==> src/rtl/buffer_ram_stream_reader_pkg.sv <==
// Shared types and constants for the BufferRAM stream reader.
// Optional stride support is selected with BUFFER_READER_STRIDE_EN.
package buffer_ram_stream_reader_pkg;

    localparam int FSIZE                    = 64;
    localparam int BUFFER_READ_LATENCY      = 3;
    localparam int BUFFER_DEPTH             = 512;
    localparam int BUFFER_DEPTHAD           = $clog2(BUFFER_DEPTH);
    localparam int BUFFER_LENW              = $clog2(BUFFER_DEPTH) + 1;
    localparam int BUFFER_READER_SKID_DEPTH = BUFFER_READ_LATENCY + 2;

    typedef struct packed {
        logic [BUFFER_DEPTHAD-1:0] base_addr;
        logic [BUFFER_LENW-1:0]    length;
        logic [BUFFER_DEPTHAD-1:0] stride;
    } BufferReaderCmd;

    typedef enum logic [1:0] {
        S_IDLE,
        S_ISSUE,
        S_DRAIN,
        S_DONE
    } reader_state_t;

endpackage

==> src/rtl/buffer_ram_stream_reader_skid_fifo.sv <==
// Skid FIFO holding {last, data} words returned by the RAM read pipe.
// Push and pop in the same cycle leave the count unchanged.
module buffer_reader_skid_fifo #(
    parameter int WIDTH = 65,
    parameter int DEPTH = 5
) (
    input  logic                         clk,
    input  logic                         rstn,
    input  logic                         push,
    input  logic [WIDTH-1:0]             push_data,
    input  logic                         pop,
    output logic [WIDTH-1:0]             head_data,
    output logic [$clog2(DEPTH+1)-1:0]   count
);

    localparam int PW = $clog2(DEPTH);
    localparam int CW = $clog2(DEPTH + 1);

    logic [WIDTH-1:0] mem [DEPTH];
    logic [PW-1:0]    wr_ptr;
    logic [PW-1:0]    rd_ptr;

    // Storage, circular pointers and occupancy count
    always_ff @(posedge clk or negedge rstn) begin
        if (!rstn) begin
            for (int unsigned i = 0; i < DEPTH; i++) begin
                mem[i] <= '0;
            end
            wr_ptr <= '0;
            rd_ptr <= '0;
            count  <= '0;
        end else begin
            if (push) begin
                mem[wr_ptr] <= push_data;
                wr_ptr      <= (wr_ptr == PW'(DEPTH - 1)) ? '0 : wr_ptr + 1'b1;
            end
            if (pop) begin
                rd_ptr <= (rd_ptr == PW'(DEPTH - 1)) ? '0 : rd_ptr + 1'b1;
            end
            if (push && !pop) begin
                count <= count + 1'b1;
            end else if (!push && pop) begin
                count <= count - 1'b1;
            end
        end
    end

    assign head_data = mem[rd_ptr];

    // The credit check upstream must make these impossible
    overflow_chk: assert property (@(posedge clk) disable iff (!rstn)
        !(push && !pop && count == CW'(DEPTH)));
    underflow_chk: assert property (@(posedge clk) disable iff (!rstn)
        !(pop && count == '0));

endmodule

==> src/rtl/buffer_ram_stream_reader.sv <==
// BufferRAM read engine: (base, length) command -> raddr sequence -> valid/ready stream.
// Define BUFFER_READER_STRIDE_EN to add the stride port (address step = stride).
module buffer_ram_stream_reader
    import buffer_ram_stream_reader_pkg::*;
#(
    parameter int DEPTH        = 512,
    parameter int WIDTH        = FSIZE,
    parameter int READ_LATENCY = BUFFER_READ_LATENCY,
    parameter int SKID_DEPTH   = READ_LATENCY + 2,
    parameter int DEPTHAD      = $clog2(DEPTH),
    parameter int LENW         = $clog2(DEPTH) + 1
) (
    input  logic               clk,
    input  logic               rstn,
    input  logic               start,
    input  logic [DEPTHAD-1:0] base_addr,
    input  logic [LENW-1:0]    length,
    output logic               busy,
    output logic               done,
    output logic [DEPTHAD-1:0] ram_raddr,
    input  logic [WIDTH-1:0]   ram_rdata,
    output logic               m_valid,
    input  logic               m_ready,
    output logic [WIDTH-1:0]   m_data,
    output logic               m_last
`ifdef BUFFER_READER_STRIDE_EN
    ,
    input  logic [DEPTHAD-1:0] stride
`endif
);

    localparam int CW = $clog2(SKID_DEPTH + 1);

    reader_state_t           state;
    logic [LENW-1:0]         remaining;
    logic [DEPTHAD-1:0]      step;
    logic [READ_LATENCY-1:0] vpipe;
    logic [READ_LATENCY-1:0] lpipe;
    logic [CW-1:0]           fifo_count;
    logic [CW-1:0]           inflight;
    logic                    credit_ok;
    logic                    issue;
    logic                    pop;
    logic                    fire_last;
    logic [DEPTHAD:0]        addr_sum;
    logic [DEPTHAD-1:0]      next_addr;
    logic [WIDTH:0]          head;

`ifdef BUFFER_READER_STRIDE_EN
    // Latch the address step with the command
    always_ff @(posedge clk or negedge rstn) begin
        if (!rstn) begin
            step <= '0;
        end else if (state == S_IDLE && start) begin
            step <= stride;
        end
    end
`else
    assign step = DEPTHAD'(1);
`endif

    // Credit check, modulo-DEPTH address step and stream handshake decode
    always_comb begin
        inflight = '0;
        for (int unsigned i = 0; i < READ_LATENCY; i++) begin
            inflight = inflight + CW'(vpipe[i]);
        end
        credit_ok = ({1'b0, fifo_count} + {1'b0, inflight}) < (CW + 1)'(SKID_DEPTH);
        issue     = (state == S_ISSUE) && credit_ok;
        addr_sum  = {1'b0, ram_raddr} + {1'b0, step};
        next_addr = (addr_sum >= (DEPTHAD + 1)'(DEPTH))
                  ? DEPTHAD'(addr_sum - (DEPTHAD + 1)'(DEPTH))
                  : addr_sum[DEPTHAD-1:0];
        pop       = m_valid && m_ready;
        fire_last = pop && m_last;
    end

    // Command FSM with registered busy/done and address generator
    always_ff @(posedge clk or negedge rstn) begin
        if (!rstn) begin
            state     <= S_IDLE;
            busy      <= 1'b0;
            done      <= 1'b0;
            ram_raddr <= '0;
            remaining <= '0;
        end else begin
            case (state)
                S_IDLE: begin
                    if (start) begin
                        ram_raddr <= base_addr;
                        remaining <= length;
                        busy      <= 1'b1;
                        state     <= (length == '0) ? S_DONE : S_ISSUE;
                    end
                end
                S_ISSUE: begin
                    if (issue) begin
                        ram_raddr <= next_addr;
                        remaining <= remaining - 1'b1;
                        if (remaining == LENW'(1)) begin
                            state <= S_DRAIN;
                        end
                    end
                end
                S_DRAIN: begin
                    if (inflight == '0 && fire_last) begin
                        done  <= 1'b1;
                        state <= S_DONE;
                    end
                end
                S_DONE: begin
                    // An empty command arrives here without the pulse armed,
                    // so it spends one extra cycle raising done.
                    if (done) begin
                        done  <= 1'b0;
                        busy  <= 1'b0;
                        state <= S_IDLE;
                    end else begin
                        done <= 1'b1;
                    end
                end
                default: state <= S_IDLE;
            endcase
        end
    end

    // Valid/last tags travelling alongside each outstanding read
    always_ff @(posedge clk or negedge rstn) begin
        if (!rstn) begin
            vpipe <= '0;
            lpipe <= '0;
        end else begin
            vpipe[0] <= issue;
            lpipe[0] <= issue && (remaining == LENW'(1));
            for (int unsigned i = 1; i < READ_LATENCY; i++) begin
                vpipe[i] <= vpipe[i-1];
                lpipe[i] <= lpipe[i-1];
            end
        end
    end

    buffer_reader_skid_fifo #(
        .WIDTH (WIDTH + 1),
        .DEPTH (SKID_DEPTH)
    ) u_fifo (
        .clk       (clk),
        .rstn      (rstn),
        .push      (vpipe[READ_LATENCY-1]),
        .push_data ({lpipe[READ_LATENCY-1], ram_rdata}),
        .pop       (pop),
        .head_data (head),
        .count     (fifo_count)
    );

    assign m_valid = (fifo_count != '0);
    assign m_data  = head[WIDTH-1:0];
    assign m_last  = m_valid && head[WIDTH];

endmodule

==> config.mk <==
export PLATFORM = ihp-sg13g2
export DESIGN_NAME = buffer_ram_stream_reader
export DESIGN_NICKNAME = d
export VERILOG_FILES = /design/src/rtl/buffer_ram_stream_reader_pkg.sv /design/src/rtl/buffer_ram_stream_reader_skid_fifo.sv /design/src/rtl/buffer_ram_stream_reader.sv
export SDC_FILE = /design/constraint.sdc
export NUM_CORES = 1
export LEC_CHECK = 0
export BUFFER_PORTS_ARGS = -buffer_cell sg13g2_buf_2
export CORE_ASPECT_RATIO = 0.5
export CORE_MARGIN = 35
export CORE_UTILIZATION = 59
export DETAILED_ROUTE_END_ITERATION = 12
export PLACE_DENSITY = 0.86
export SLEW_MARGIN = 20
export SYNTH_ARGS = -nofsm -noshare
export SYNTH_HDL_FRONTEND = slang
export SYNTH_SLANG_ARGS = --single-unit
==> constraint.sdc <==
create_clock -name clk -period 1.4 [get_ports clk]
set_input_delay 0.14 -clock clk [delete_from_list [all_inputs] [get_ports clk]]
set_output_delay 0.14 -clock clk [all_outputs]
set_load 0.005 [all_outputs]
== Yosys cells after proc, flatten, opt, wreduce, memory -nomap -nowiden ==
Cells that the tools add are included.

* Reduce and logical (&&, ||, !) cells: 23
* Eq/ne operators: 11
* Add/subtract/negate cells: 10
* Order comparisons: 5
* Bitwise operators: 2
* Multiplexer cells: 30

{| class="wikitable"
|+ Operators by type and width
! cell !! count
|-
| $bwmux 325 || 1
|-
| $bmux 65 s3 || 1
|-
| $demux 65 s3 || 1
|-
| $mux 65 || 3
|-
| $mux 9 || 3
|-
| $mux 10 || 2
|-
| $pmux 10 s2 || 1
|-
| $pmux 9 s2 || 1
|-
| $mux 2 || 6
|-
| $mux 3 || 4
|-
| $add 9x1->10 const B || 1
|-
| $eq 10x1->1 const B || 1
|-
| $ge 10x10->1 const B || 1
|-
| $logic_not 10->1 || 1
|-
| $sub 10x1->10 const B || 1
|-
| $add 3x1->3 const B || 3
|-
| $logic_and 1x1->1 || 9
|-
| $sub 9x1->9 const B || 1
|-
| $ge 4x4->1 const B || 2
|-
| $ne 2x2->1 const B || 4
|-
| $not 3->4 || 2
|-
| $pmux 2 s4 || 1
|-
| $reduce_bool 2->1 || 4
|-
| $eq 3x3->1 const B || 2
|-
| other kinds (18) || 25
|}

* Logic and storage cells: 96
* Input bits: 87
* Register bits: 363
* Output and inout bits: 77

== Longest topological paths before layout ==
Gate-level depths: netlist (run 1).

* Word-level depth: 9
* Gate-level depth with buffers: 7
* Mapped depth without buffers: 5

== By module ==
A second synthesis (run 1) with hierarchy kept.

* Cells, all modules: 1,286
* Area total of the unflattened synthesis: 31,341.1 µm²

{| class="wikitable"
|+ Modules (own cells, without submodules)
! module !! area each (µm²) !! times used !! seq. area each (µm²) !! cells an instance
|-
| buffer_reader_skid_fifo || 28,460.0 || 1 || 16,362.3 || 1,105
|-
| buffer_ram_stream_reader || 2,881.0 || 1 || 1,420.7 || 181
|}

== Worst setup path after synthesis (run 1) ==
OpenSTA, ideal clock, no wires.

* Path type: register -> output
* Start: reg u_fifo.rd_ptr[1]
* End: out m_data[46]
* Required time: 1,260 ps
* Path buffers: 3
* Arrival time: 946 ps
* Stages on the path, launching flop included: 7
* Setup slack: 314 ps
* Cells stage by stage: dfrbpq_1 > buf_2 > buf_4 > buf_4 > mux4_1 > a22oi_1 > inv_1

* Word-level cells in the longest chain between the ends: 4

{| class="wikitable"
|+ RTL lines
! element !! line !! text
|-
| start: declaration || buffer_ram_stream_reader_skid_fifo.sv:21 || <nowiki>logic [PW-1:0] rd_ptr;</nowiki>
|-
| start signal: assignment || buffer_ram_stream_reader_skid_fifo.sv:38 || <nowiki>rd_ptr <= (rd_ptr == PW'(DEPTH - 1)) ? '0 : rd_ptr + 1'b1;</nowiki>
|-
| $not 3->4 (implied by the code) || buffer_ram_stream_reader_skid_fifo.sv:48 || <nowiki>assign head_data = mem[rd_ptr];</nowiki>
|-
| $bmux 65 s3 || buffer_ram_stream_reader_skid_fifo.sv:48 ||
|-
| $mux 65 (implied by the code) (2 in series) || buffer_ram_stream_reader_skid_fifo.sv:48 ||
|-
| end: declaration || buffer_ram_stream_reader.sv:24 || <nowiki>output logic [WIDTH-1:0] m_data,</nowiki>
|}

No other way between the ends. The select of a mux whose other input is x is not followed.

== Final worst setup path (run 1) ==
* Start: reg u_fifo.rd_ptr[1]
* End: out m_data[55]

The elaborated chain is that of the path after synthesis.

==> key figures, run 1 <==
Floorplan
  • # IOs: 164
  • Num rows: 41
  • Die X: between 300 and 400 µm
  • Core area: about 0.050 mm²
  • Die Height: 230 µm
  • Initial core utilization: slightly above 60%
  • Full die area: 0.0901 mm²
  • Tap cells: 0

Clock tree
  • CTS max path bufs: 3
  • Clock sink total: between 300 and 400
  • Total CTS buffers: between 50 and 60
  • H-tree Lvls: 3
  • TritonCTS clock tree: built
  • Clk root buf: buf_16
  • Worst-path clk slew: roughly 20 ps
  • Clock latency on the worst-skew pair: 280 ps

Pwr
  • PD cells: around 1300 mW/mm²
  • Peak supply drop: around 22 mV
  • Total power: ~48 mW
  • Pleak: ~1200 nW

Global route
  • Largest net degree at the start of global routing: 9
  • First-pass GRT wire length: ~93000 µm
  • Initial antenna violation count: 0
  • Vias in the first global route: roughly 12000
  • Gr usage total: 8.63%
  • GR Overflow Total: 0

Cells and area
  • Design area: around 0.036 mm²
  • Diode count: 0
  • NumNets Final: 1646
  • Share of cells above drive strength 1: roughly 22%
  • Area delta synth->final: 19.2%

Yosys
  • Seq/Total Area, Yosys: a little under 60%
  • Synthesized cell area: 0.0304 mm²
  • Most common cell in the synthesized netlist: dfrbpq_1
  • Top-area cell type share of the netlist area: 58.5%
  • Synth area leaders: dfrbpq_1, mux2_1, mux4_1, a22oi_1, buf_4
  • Syn nets: 1280
  • Most common library cells after synthesis: dfrbpq_1, mux2_1, inv_1
  • Main flop type after synthesis: dfrbpq_1
  • Synthesis Warnings: 1
  • Synthesized area per cell: between 20 and 30 µm²
  • Yosys cell types: 35
  • Seq cells post-synth: 363
  • Top cell type by total area after synthesis: dfrbpq_1
  • Syn Inst Count: about 1200

Setup path
  • Crit path launch type: flip-flop
  • CP arrival: 1270 ps
  • FF-to-FF Start: vpipe[2]
  • Crit. End Element: primary output
  • CP startpoint: u_fifo.rd_ptr[1]
  • Data required, critical path: 1260 ps
  • WS Path Type: flip-flop to primary output
  • CP max FO: 8

Worst hold path
  • Hold Crit Start: base_addr[2]
  • Min-delay worst type: input port to flip-flop

Timing
  • Max_slew headroom: a little under 90%
  • Fmax: 708 MHz
  • Final Hold Fails: 0
  • Tightest Pin Transition: approximately 310 ps
  • Setup TNS: -20.3 ps
  • Setup Skew: roughly 6.9 ps
  • Worst Setup Slack, final: -11.8 ps
  • Pins over their fanout limit: 0
  • Slew Viols, Final: 0
  • Post-layout min period: between 1000 and 1500 ps
  • Final worst path period share: 101%
  • Final setup fails: 4
  • RSZ-0062 raised after global routing: true

Detailed routing
  • Vias per cell: between 7 and 8
  • 1st-pass router iterations: 4
  • Vias: ~12000
  • Top routing layer in use: Metal5
  • 1st-iter DRT viols: 775
  • Metal3 wire length: about 23000 µm
  • Final WL: 65500 µm
  • WL Metal4: 3370 µm
  • Final antenna-violating net count: 0
  • Metal2 wire length: between 30000 and 40000 µm
  • Post-DR wirelength/cell: 42.0 µm
  • DRC Markers: 0

Placed design
  • I/O Buffers: between 150 and 200
  • Pre-CTS setup slack: roughly 85 ps
  • Final RePlAce weighted congestion: 0.460
  • Post-DP HPWL: ~45000 µm
  • Placed Area: approximately 0.033 mm²

Status
  • Failing checks: setup timing
  • Status: finished, violations left

Run
  • Max cap viols: 0
==> per-layer routing <==
metal   GRT usage (%)  up-vias
Metal4          0.164        2
Metal2           23.9     5719
Metal5              0        -
Metal3           11.7      486
Metal1              -     5446
==> registers in the layout, indices dropped and copies added (netlist names) <==
signal         flops
remaining         10
u_fifo.wr_ptr      3
lpipe              3
busy               1
u_fifo.count       3
u_fifo.rd_ptr      3
vpipe              3
state              2
ram_raddr          9
u_fifo.mem       325
done               1
==> where the power goes <==
| part | switching (mW) | internal [mW] | total, mW |
|---|---|---|---|
| registers | 2.22 | 21.1 | 23.3 |
| clock network | 3.09 | 6.02 | 9.12 |
| logic | 6.49 | 9.21 | 15.7 |
==> cell families (layout without fill, tap and decap cells) <==
logic type / after synthesis / after routing / synth area share [%]
compound gates: 140 / 140 / 4.84
xor+xnor: 5 / 5 / 0.239
mux: 392 / 392 / 27.6
buf+inv: 168 / 535 / 5.03
flops: 363 / 363 / 58.5
simple gates: 125 / 125 / 3.76
==> stage by stage <==
step / std cells / hold slack [ps] / utilization, %
6_report: 1560 / 80.4 / 72.9
5_1_grt: 1560 / 37.1 / 72.9
4_1_cts: 1543 / 35.2 / 71.8
3_5_place_dp: 1478 / 186 / 65.9
3_3_place_gp: 1477 / 190 / 65.9
2_1_floorplan: 1193 / 184 / -
==> placed cells by master (no fill, tap or decap), types with 12 or more instances in the layout <==
cell type and n:
nand2_1 24, o21ai_1 33, nand3_1 16, buf_2 206
inv_1 79, dfrbpq_1 360, buf_1 134, buf_8 34
mux2_1 328, mux4_1 64, nor2_1 21, buf_4 12
a22oi_1 75, buf_16 68, a21oi_1 16
==> critical path: stages, from the launching register on <==
cell and delay, ps:
dfrbpq_2 240, buf_8 130, buf_4 120, mux4_1 270, a22oi_1 100, inv_1 50, buf_2 80
==> path summary, 6_finish.rpt <==
| kind | to | slack (ps) | cells past startpoint |
|---|---|---|---|
| hold reg to reg | lpipe[1] | 200 | 0 |
| setup reg to reg | u_fifo.mem[114] | 50 | 6 |
| max in group asynchronous | u_fifo.mem[83] | 590 | 5 |
| setup / recovery | m_data[55] | -10 | 6 |
| hold / removal | ram_raddr[2] | 80 | 3 |
| min in group asynchronous | u_fifo.mem[142] | 160 | 1 |
==> cell type report <==
cell class / instances / area (µm²)
sequential: 363 / 17800
inverter: 81 / 445
multi-input combinational: 662 / 11100
timing repair buffer: 396 / 4270
clock buffer: 58 / 2630
fill: 1722 / 13500
==> what timing repair did <==
action | 4_1_cts | 5_1_grt
resized for setup | 48 | 44
pin swaps | 4 | 17
setup buffers | 7 | 17
setup endpoints to repair | 65 | 107
hold buffers | 0 | 0
Note: power is estimated with default switching activity, not from simulation.
==> run 2: changes to the inputs <==
CAP_MARGIN = 5   (was not set)
CORE_UTILIZATION = 25   (was 59)
PLACE_DENSITY = 0.45   (was 0.86)
SLEW_MARGIN = 25   (was 20)
==> run 2 against run 1 <==
- the flow now finishes without violations
- global-route usage down 4.2 points
- first-iteration DRC count down 39%
- clock skew down 0.92 ps
- sequential share of layout area down 0.32 points
- via count down 11%
- setup slack better by 22 ps
- hold slack worse by 4.5 ps
- sequential power down 2%
- core utilization down 42 points
==> key figures, run 2 (synthesis gave the netlist of run 1 again) <==
Clock tree
  • Clock sink total: 363 (unchanged)
  • H-tree Lvls: 3 (unchanged)
  • Clk root buf: buf_16 (unchanged)
  • # hold bufs at CTS: 0 (unchanged)
  • CTS max path bufs: 3 (unchanged)
  • Worst-path clk slew: 30 ps (was 20 ps)
  • Total CTS buffers: 55 (unchanged)
  • Clock latency on the worst-skew pair: 280 ps (about the same)
  • TritonCTS clock tree: built (unchanged)

Floorplan
  • Full die area: 0.178 mm² (was 0.0901 mm²)
  • Initial core utilization: 25.5% (was 61.2%)
  • # IOs: 164 (unchanged)
  • Die X: 563 µm (was 391 µm)
  • Num rows: 64 (was 41)
  • Die Height: 317 µm (was 230 µm)
  • Core area: 0.119 mm² (was 0.0497 mm²)
  • Tap cells: 0 (unchanged)

Placed design
  • Placed Area: 0.0330 mm² (was 0.0327 mm²)
  • Placed Cells incl. Taps: 1482 (was 1478)
  • I/O Buffers: 163 (unchanged)
  • Final RePlAce weighted congestion: 0.467 (was 0.460)
  • Pre-CTS setup slack: 143 ps (was 85.1 ps)
  • Post-DP HPWL: 48000 µm (was 44800 µm)

Cells and area
  • Design area: 0.0365 mm² (was 0.0362 mm²)
  • Final cell count without fillers: 1571 (was 1560)
  • Most flops, register: u_fifo.mem (unchanged)
  • Fin util: 30.6% (was 72.9%)
  • Diode count: 0 (unchanged)
  • NumNets Final: 1657 (was 1646)
  • Area delta synth->final: 20.0% (was 19.2%)
  • Largest registers: u_fifo.mem x325, remaining x10, ram_raddr x9 (unchanged)
  • Commonest cells after routing, fill and taps aside: dfrbpq_1, mux2_1, buf_2, buf_1, inv_1 (unchanged)
  • Share of cells above drive strength 1: 23.6% (was 21.9%)
  • Fillers: 7588 (was 1722)
  • Max reg flops: 325 (unchanged)
  • Most common cell after layout, fill and taps aside: dfrbpq_1 (unchanged)

Timing
  • Fin Hold WS: 76.0 ps (was 80.4 ps)
  • Worst Setup Slack, final: 10.5 ps (was -11.8 ps)
  • Setup TNS: 0 ps (was -20.3 ps)
  • Final setup fails: 0 (was 4)
  • Fmax: 720 MHz (was 708 MHz)
  • Final worst path period share: 99.2% (was 101%)
  • Final Hold Fails: 0 (unchanged)
  • Tightest Pin Transition: 288 ps (was 309 ps)
  • Post-layout min period: 1390 ps (was 1410 ps)
  • Max_slew headroom: 88.5% (was 87.7%)
  • RSZ-0062 raised after global routing: true (unchanged)
  • Slew Viols, Final: 0 (unchanged)
  • Setup Skew: 6.00 ps (was 6.92 ps)
  • Pins over their fanout limit: 0 (unchanged)

Detailed routing
  • DRC Markers: 0 (unchanged)
  • 1st-iter DRT viols: 473 (was 775)
  • Final antenna-violating net count: 0 (unchanged)
  • Vias: 10300 (was 11700)
  • Vias per cell: 6.57 (was 7.47)
  • Final WL: 63400 µm (was 65500 µm)
  • Post-DR wirelength/cell: 40.4 µm (was 42.0 µm)
  • 1st-pass router iterations: 4 (unchanged)

Worst hold path
  • Hold Crit Start: m_ready (was base_addr[2])
  • Min-delay worst type: input port to flip-flop (unchanged)

Setup path
  • CP max FO: 8 (unchanged)
  • FF-to-FF Start: u_fifo.rd_ptr[1] (was vpipe[2])
  • WS Path Type: flip-flop to flip-flop (was flip-flop to primary output)
  • CP arrival: 1550 ps (was 1270 ps)
  • Crit path launch type: flip-flop (unchanged)
  • Data required, critical path: 1560 ps (was 1260 ps)
  • Crit. End Element: flip-flop (was primary output)
  • CP startpoint: u_fifo.rd_ptr[1] (unchanged)

Global route
  • First-pass GRT wire length: 92500 µm (was 93400 µm)
  • Initial antenna violation count: 0 (unchanged)
  • Vias in the first global route: 11700 (was 11900)
  • Largest net degree at the start of global routing: 9 (unchanged)
  • GR Overflow Total: 0 (unchanged)
  • Gr usage total: 4.45% (was 8.63%)

Status
  • Status: finished clean (was finished, violations left)

Pwr
  • Peak supply drop: 11.0 mV (was 21.9 mV)
  • Total power: 47.5 mW (was 48.2 mW)
  • Pleak: 5460 nW (was 1220 nW)
  • PD cells: 1300 mW/mm² (was 1330 mW/mm²)

Run
  • Max cap viols: 0 (unchanged)
[run 2: cell types whose count changed in the layout (fill, tap and decap cells not counted), moves of 2 or more]
cell,delta
buf_1,-18
buf_16,+2
buf_2,+18
buf_4,+11
buf_8,-2
nand2b_1,+2
nand2b_2,-2
[run 2: routing by layer]
| layer | vias up | track usage, % | wire, µm |
|---|---|---|---|
| Metal3 | 57 | 6.77 | 25500 |
| Metal1 | 5454 | - | - |
| Metal2 | 4813 | 11.5 | 37500 |
| Metal4 | 0 | 0 | 323 |
| Metal5 | - | 0 | 0 |
[run 2: final timing paths]
kind                                     to  slack, ps  cells past startpoint
setup / recovery                   state[0]         10                     13
hold / removal             u_fifo.rd_ptr[0]         80                      3
setup reg to reg                   state[0]         10                     13
hold reg to reg                    lpipe[2]        190                      0
max in group asynchronous   u_fifo.mem[309]        690                      3
min in group asynchronous   u_fifo.mem[295]        250                      2
[run 2: critical path: stages (launching register included)]
cell	delay (ps)
dfrbpq_2	220
buf_16	100
mux2_1	160
nand2_2	50
a22oi_1	100
buf_1	90
buf_1	60
buf_1	60
buf_1	60
buf_1	60
buf_1	70
buf_2	70
o21ai_1	100
o21ai_1	50
[run 2: cell type report]
type / instances / area [µm²] / area share [%]
multi-input combinational: 662 / 11100 / 30.4
sequential: 363 / 17800 / 48.8
clock buffer: 58 / 2630 / 7.21
timing repair buffer: 407 / 4510 / 12.4
inverter: 81 / 448 / 1.23
[run 2: timing repair]
item,4_1_cts,5_1_grt
setup endpoints to repair,64,65
gates resized for setup,33,52
pin swaps,7,39
setup buffers,12,21
[run 2: power by group]
part           switching, mW  internal (mW)  total (mW)
clock                   3.14           6.02        9.17
sequential              1.81           21.1        22.9
combinational           6.01           9.36        15.4
total                   11.0           36.5        47.5
==> run 3: changes to the inputs <==
ABC_AREA = 1   (was not set)
==> run 3 against run 2 <==
- the flow now finishes with violations (setup timing)
- area after synthesis fell by 3.2%
- clock power barely moved
- highest routed layer is now Metal5
- fmax fell by 4.8%
- largest cell class unchanged
- global-route usage rose by 0.39 points
- cell area rose by 1.3%
- critical endpoint is now m_data[55]
- clock-buffer cell count did not move
- hold slack got worse by 18 ps
==> key figures, run 3 <==
Clock tree
  • TritonCTS clock tree: built (unchanged)
  • CTS max path bufs: 3 (unchanged)
  • Clk root buf: buf_16 (unchanged)
  • Clock latency on the worst-skew pair: 280 ps (about the same)
  • Worst-path clk slew: 30 ps (about the same)
  • Clock sink total: 363 (unchanged)
  • H-tree Lvls: 3 (unchanged)
  • Total CTS buffers: 55 (unchanged)

Placed design
  • Placed Cells incl. Taps: 2041 (was 1482)
  • I/O Buffers: 163 (unchanged)
  • Post-DP HPWL: 52200 µm (was 48000 µm)
  • Final RePlAce weighted congestion: 0.453 (was 0.467)
  • Pre-CTS setup slack: 17.5 ps (was 143 ps)

Floorplan
  • Tap cells: 0 (unchanged)
  • Die Height: 313 µm (was 317 µm)
  • Core area: 0.115 mm² (was 0.119 mm²)
  • Full die area: 0.174 mm² (was 0.178 mm²)
  • Initial core utilization: 25.5% (about the same)
  • Die X: 555 µm (was 563 µm)
  • Num rows: 63 (was 64)
  • # IOs: 164 (unchanged)

Timing
  • Post-layout min period: 1460 ps (was 1390 ps)
  • Slew Viols, Final: 0 (unchanged)
  • Final setup fails: 46 (was 0)
  • Pins over their fanout limit: 0 (unchanged)
  • Final Hold Fails: 0 (unchanged)
  • Setup Skew: 7.06 ps (was 6.00 ps)
  • Fin Hold WS: 58.2 ps (was 76.0 ps)
  • Max_slew headroom: 87.3% (was 88.5%)
  • Tightest Pin Transition: 319 ps (was 288 ps)
  • Worst Setup Slack, final: -59.7 ps (was 10.5 ps)
  • Final worst path period share: 104% (was 99.2%)
  • Fmax: 685 MHz (was 720 MHz)
  • Setup TNS: -1160 ps (was 0 ps)
  • RSZ-0062 raised after global routing: true (unchanged)

Cells and area
  • Largest registers: u_fifo.mem x325, remaining x10, ram_raddr x9 (unchanged)
  • Share of cells above drive strength 1: 21.9% (was 23.6%)
  • Area delta synth->final: 25.5% (was 20.0%)
  • Most common cell after layout, fill and taps aside: nand2_1 (was dfrbpq_1)
  • Commonest cells after routing, fill and taps aside: nand2_1, o21ai_1, dfrbpq_1, buf_2, buf_1 (was dfrbpq_1, mux2_1, buf_2, buf_1, inv_1)
  • Diode count: 0 (unchanged)
  • Final cell count without fillers: 2136 (was 1571)
  • Max reg flops: 325 (unchanged)
  • Most flops, register: u_fifo.mem (unchanged)
  • Fillers: 7527 (was 7588)
  • NumNets Final: 2222 (was 1657)

Setup path
  • Slowest cell delay on critical path: 220 ps (about the same)
  • CP Cell Sequence: buf_2, nand2_2, inv_4, buf_16, buf_16, buf_16, a22oi_1, a21oi_2, a21o_1, buf_2 (was buf_16, mux2_1, nand2_2, a22oi_1, buf_1, buf_1, buf_1, buf_1, buf_1, buf_1, buf_2, o21ai_1, o21ai_1)
  • Crit. End Element: primary output (was flip-flop)
  • Data required, critical path: 1260 ps (was 1560 ps)
  • CP arrival: 1320 ps (was 1550 ps)
  • Slowest stage cell, crit path: dfrbpq_2 (unchanged)
  • Most numerous cell on the critical path: buf_16 (was buf_1)
  • CP max FO: 8 (unchanged)
  • WS Path Type: flip-flop to primary output (was flip-flop to flip-flop)
  • Crit path launch type: flip-flop (unchanged)

Pwr
  • Gate power share: 28.8% (was 32.4%)
  • PD cells: 1210 mW/mm² (was 1300 mW/mm²)
  • Sw Pwr: 11.6 mW (was 11.0 mW)
  • Sequential share of power: 50.7% (was 48.3%)
  • Peak supply drop: 30.7 mV (was 11.0 mV)
  • Pleak: 5170 nW (was 5460 nW)
  • Clock share of power: 20.5% (was 19.3%)
  • Int Pwr: 33.2 mW (was 36.5 mW)
  • Sw frac: 25.8% (was 23.1%)

Global route
  • Largest net degree at the start of global routing: 9 (unchanged)
  • First-pass GRT wire length: 101000 µm (was 92500 µm)
  • GR Overflow Total: 0 (unchanged)
  • Gr usage total: 4.84% (was 4.45%)
  • Vias in the first global route: 14000 (was 11700)
  • Initial antenna violation count: 0 (unchanged)

Yosys
  • Most common library cells after synthesis: nand2_1, dfrbpq_1, o21ai_1 (was dfrbpq_1, mux2_1, inv_1)
  • Main flop type after synthesis: dfrbpq_1 (unchanged)
  • Synthesized area per cell: 17.2 µm² (was 25.5 µm²)
  • Synth area leaders: dfrbpq_1, o21ai_1, nand2_1, a22oi_1, a21o_1 (was dfrbpq_1, mux2_1, mux4_1, a22oi_1, buf_4)
  • Synthesis Warnings: 1 (unchanged)
  • Top-area cell type share of the netlist area: 60.4% (was 58.5%)
  • Synthesized cell area: 0.0294 mm² (was 0.0304 mm²)
  • Syn nets: 1802 (was 1280)
  • Seq/Total Area, Yosys: 60.4% (was 58.5%)
  • Syn Inst Count: 1715 (was 1193)
  • Yosys cell types: 26 (was 35)
  • Seq cells post-synth: 363 (unchanged)
  • Top cell type by total area after synthesis: dfrbpq_1 (unchanged)
  • Most common cell in the synthesized netlist: nand2_1 (was dfrbpq_1)

Detailed routing
  • 1st-pass router iterations: 6 (was 4)
  • Final WL: 67600 µm (was 63400 µm)
  • Metal2 wire length: 40500 µm (was 37500 µm)
  • Metal3 wire length: 26400 µm (was 25500 µm)
  • Final antenna-violating net count: 0 (unchanged)
  • 1st-iter DRT viols: 417 (was 473)
  • WL Metal4: 676 µm (was 323 µm)
  • DRC Markers: 0 (unchanged)
  • Vias: 13500 (was 10300)
  • Vias per cell: 6.30 (was 6.57)
  • Post-DR wirelength/cell: 31.6 µm (was 40.4 µm)

Status
  • Status: finished, violations left (was finished clean)
  • Failing checks: setup timing

Run
  • Max cap viols: 0 (unchanged)

Worst hold path
  • Min-delay worst type: input port to flip-flop (unchanged)
run 3: cell types whose count changed in the layout (fill, tap and decap cells not counted), moves of 50 or more:
cell / change
nand2_1: +351
mux2_1: -328
o21ai_1: +327
mux4_1: -64
a22oi_1: +58
a21o_1: +54
buf_1: +50
run 3: per-stage QoR:
| stage | util, % | instance area, µm² | total power [mW] |
|---|---|---|---|
| after floorplan | - | 29400 | 28.8 |
| after global placement | 28.3 | 32700 | 34.1 |
| after detailed placement | 28.3 | 32700 | 34.1 |
| after CTS | 31.5 | 36400 | 44.5 |
| after global routing | 32.0 | 36900 | 47.2 |
| final | 32.0 | 36900 | 44.8 |
run 3: metal layers:
layer	GRT usage (%)	part of all wire, %
Metal5	0	0.021
Metal4	0.00473	1.0
Metal3	7.16	39
Metal2	12.8	60
run 3: repair_timing:
item | CTS | global route
endpoints found under the hold margin | 0 | 0
setup buffers | 23 | 17
gates resized for setup | 136 | 59
hold buffers | 0 | 0
setup endpoints to repair | 65 | 88
pin swaps | 61 | 46
run 3: worst max-delay path, delay by kind of cell, from the launching register on:
family | cells | cell delay (ps)
flops | 1 | 220
compound gates | 3 | 300
simple gates | 1 | 60
buf+inv | 6 | 470
run 3: kinds of logic (layout without fill, tap and decap cells):
logic type / after synthesis / after routing / share of synthesized area (%)
xor+xnor: 9 / 9 / 0.444
simple gates: 464 / 464 / 11.9
flops: 363 / 363 / 60.4
compound gates: 640 / 640 / 21.4
buf+inv: 239 / 660 / 5.88
run 3: power groups by stage:
stage	sequential, mW	clock, mW	combinational (mW)
global route	23.1	9.67	14.4
finish	22.7	9.18	12.9
CTS	22.7	9.29	12.5
detailed placement	22.8	0	11.3
floorplan	22.1	0	6.63
global placement	22.8	0	11.2
run 3: worst paths after layout:
check,startpoint,endpoint,slack [ps],depth (start not counted)
worst max-delay path,u_fifo.rd_ptr[0],m_data[55],-60,10
worst min-delay path,base_addr[0],ram_raddr[0],60,3
worst max register to register,u_fifo.rd_ptr[0],u_fifo.rd_ptr[2],-20,15
worst min register to register,lpipe[1],lpipe[2],190,0
max in group asynchronous,rstn,u_fifo.wr_ptr[1],690,4
min in group asynchronous,rstn,u_fifo.mem[232],260,2
run 3: final cells by class:
cell class	count	area (µm²)	area share, %
multi-input cells	1113	10200	27.7
clock buffers	58	2630	7.12
repair buffers	488	5640	15.3
flip-flops and latches	363	17800	48.2
inverters	114	648	1.75
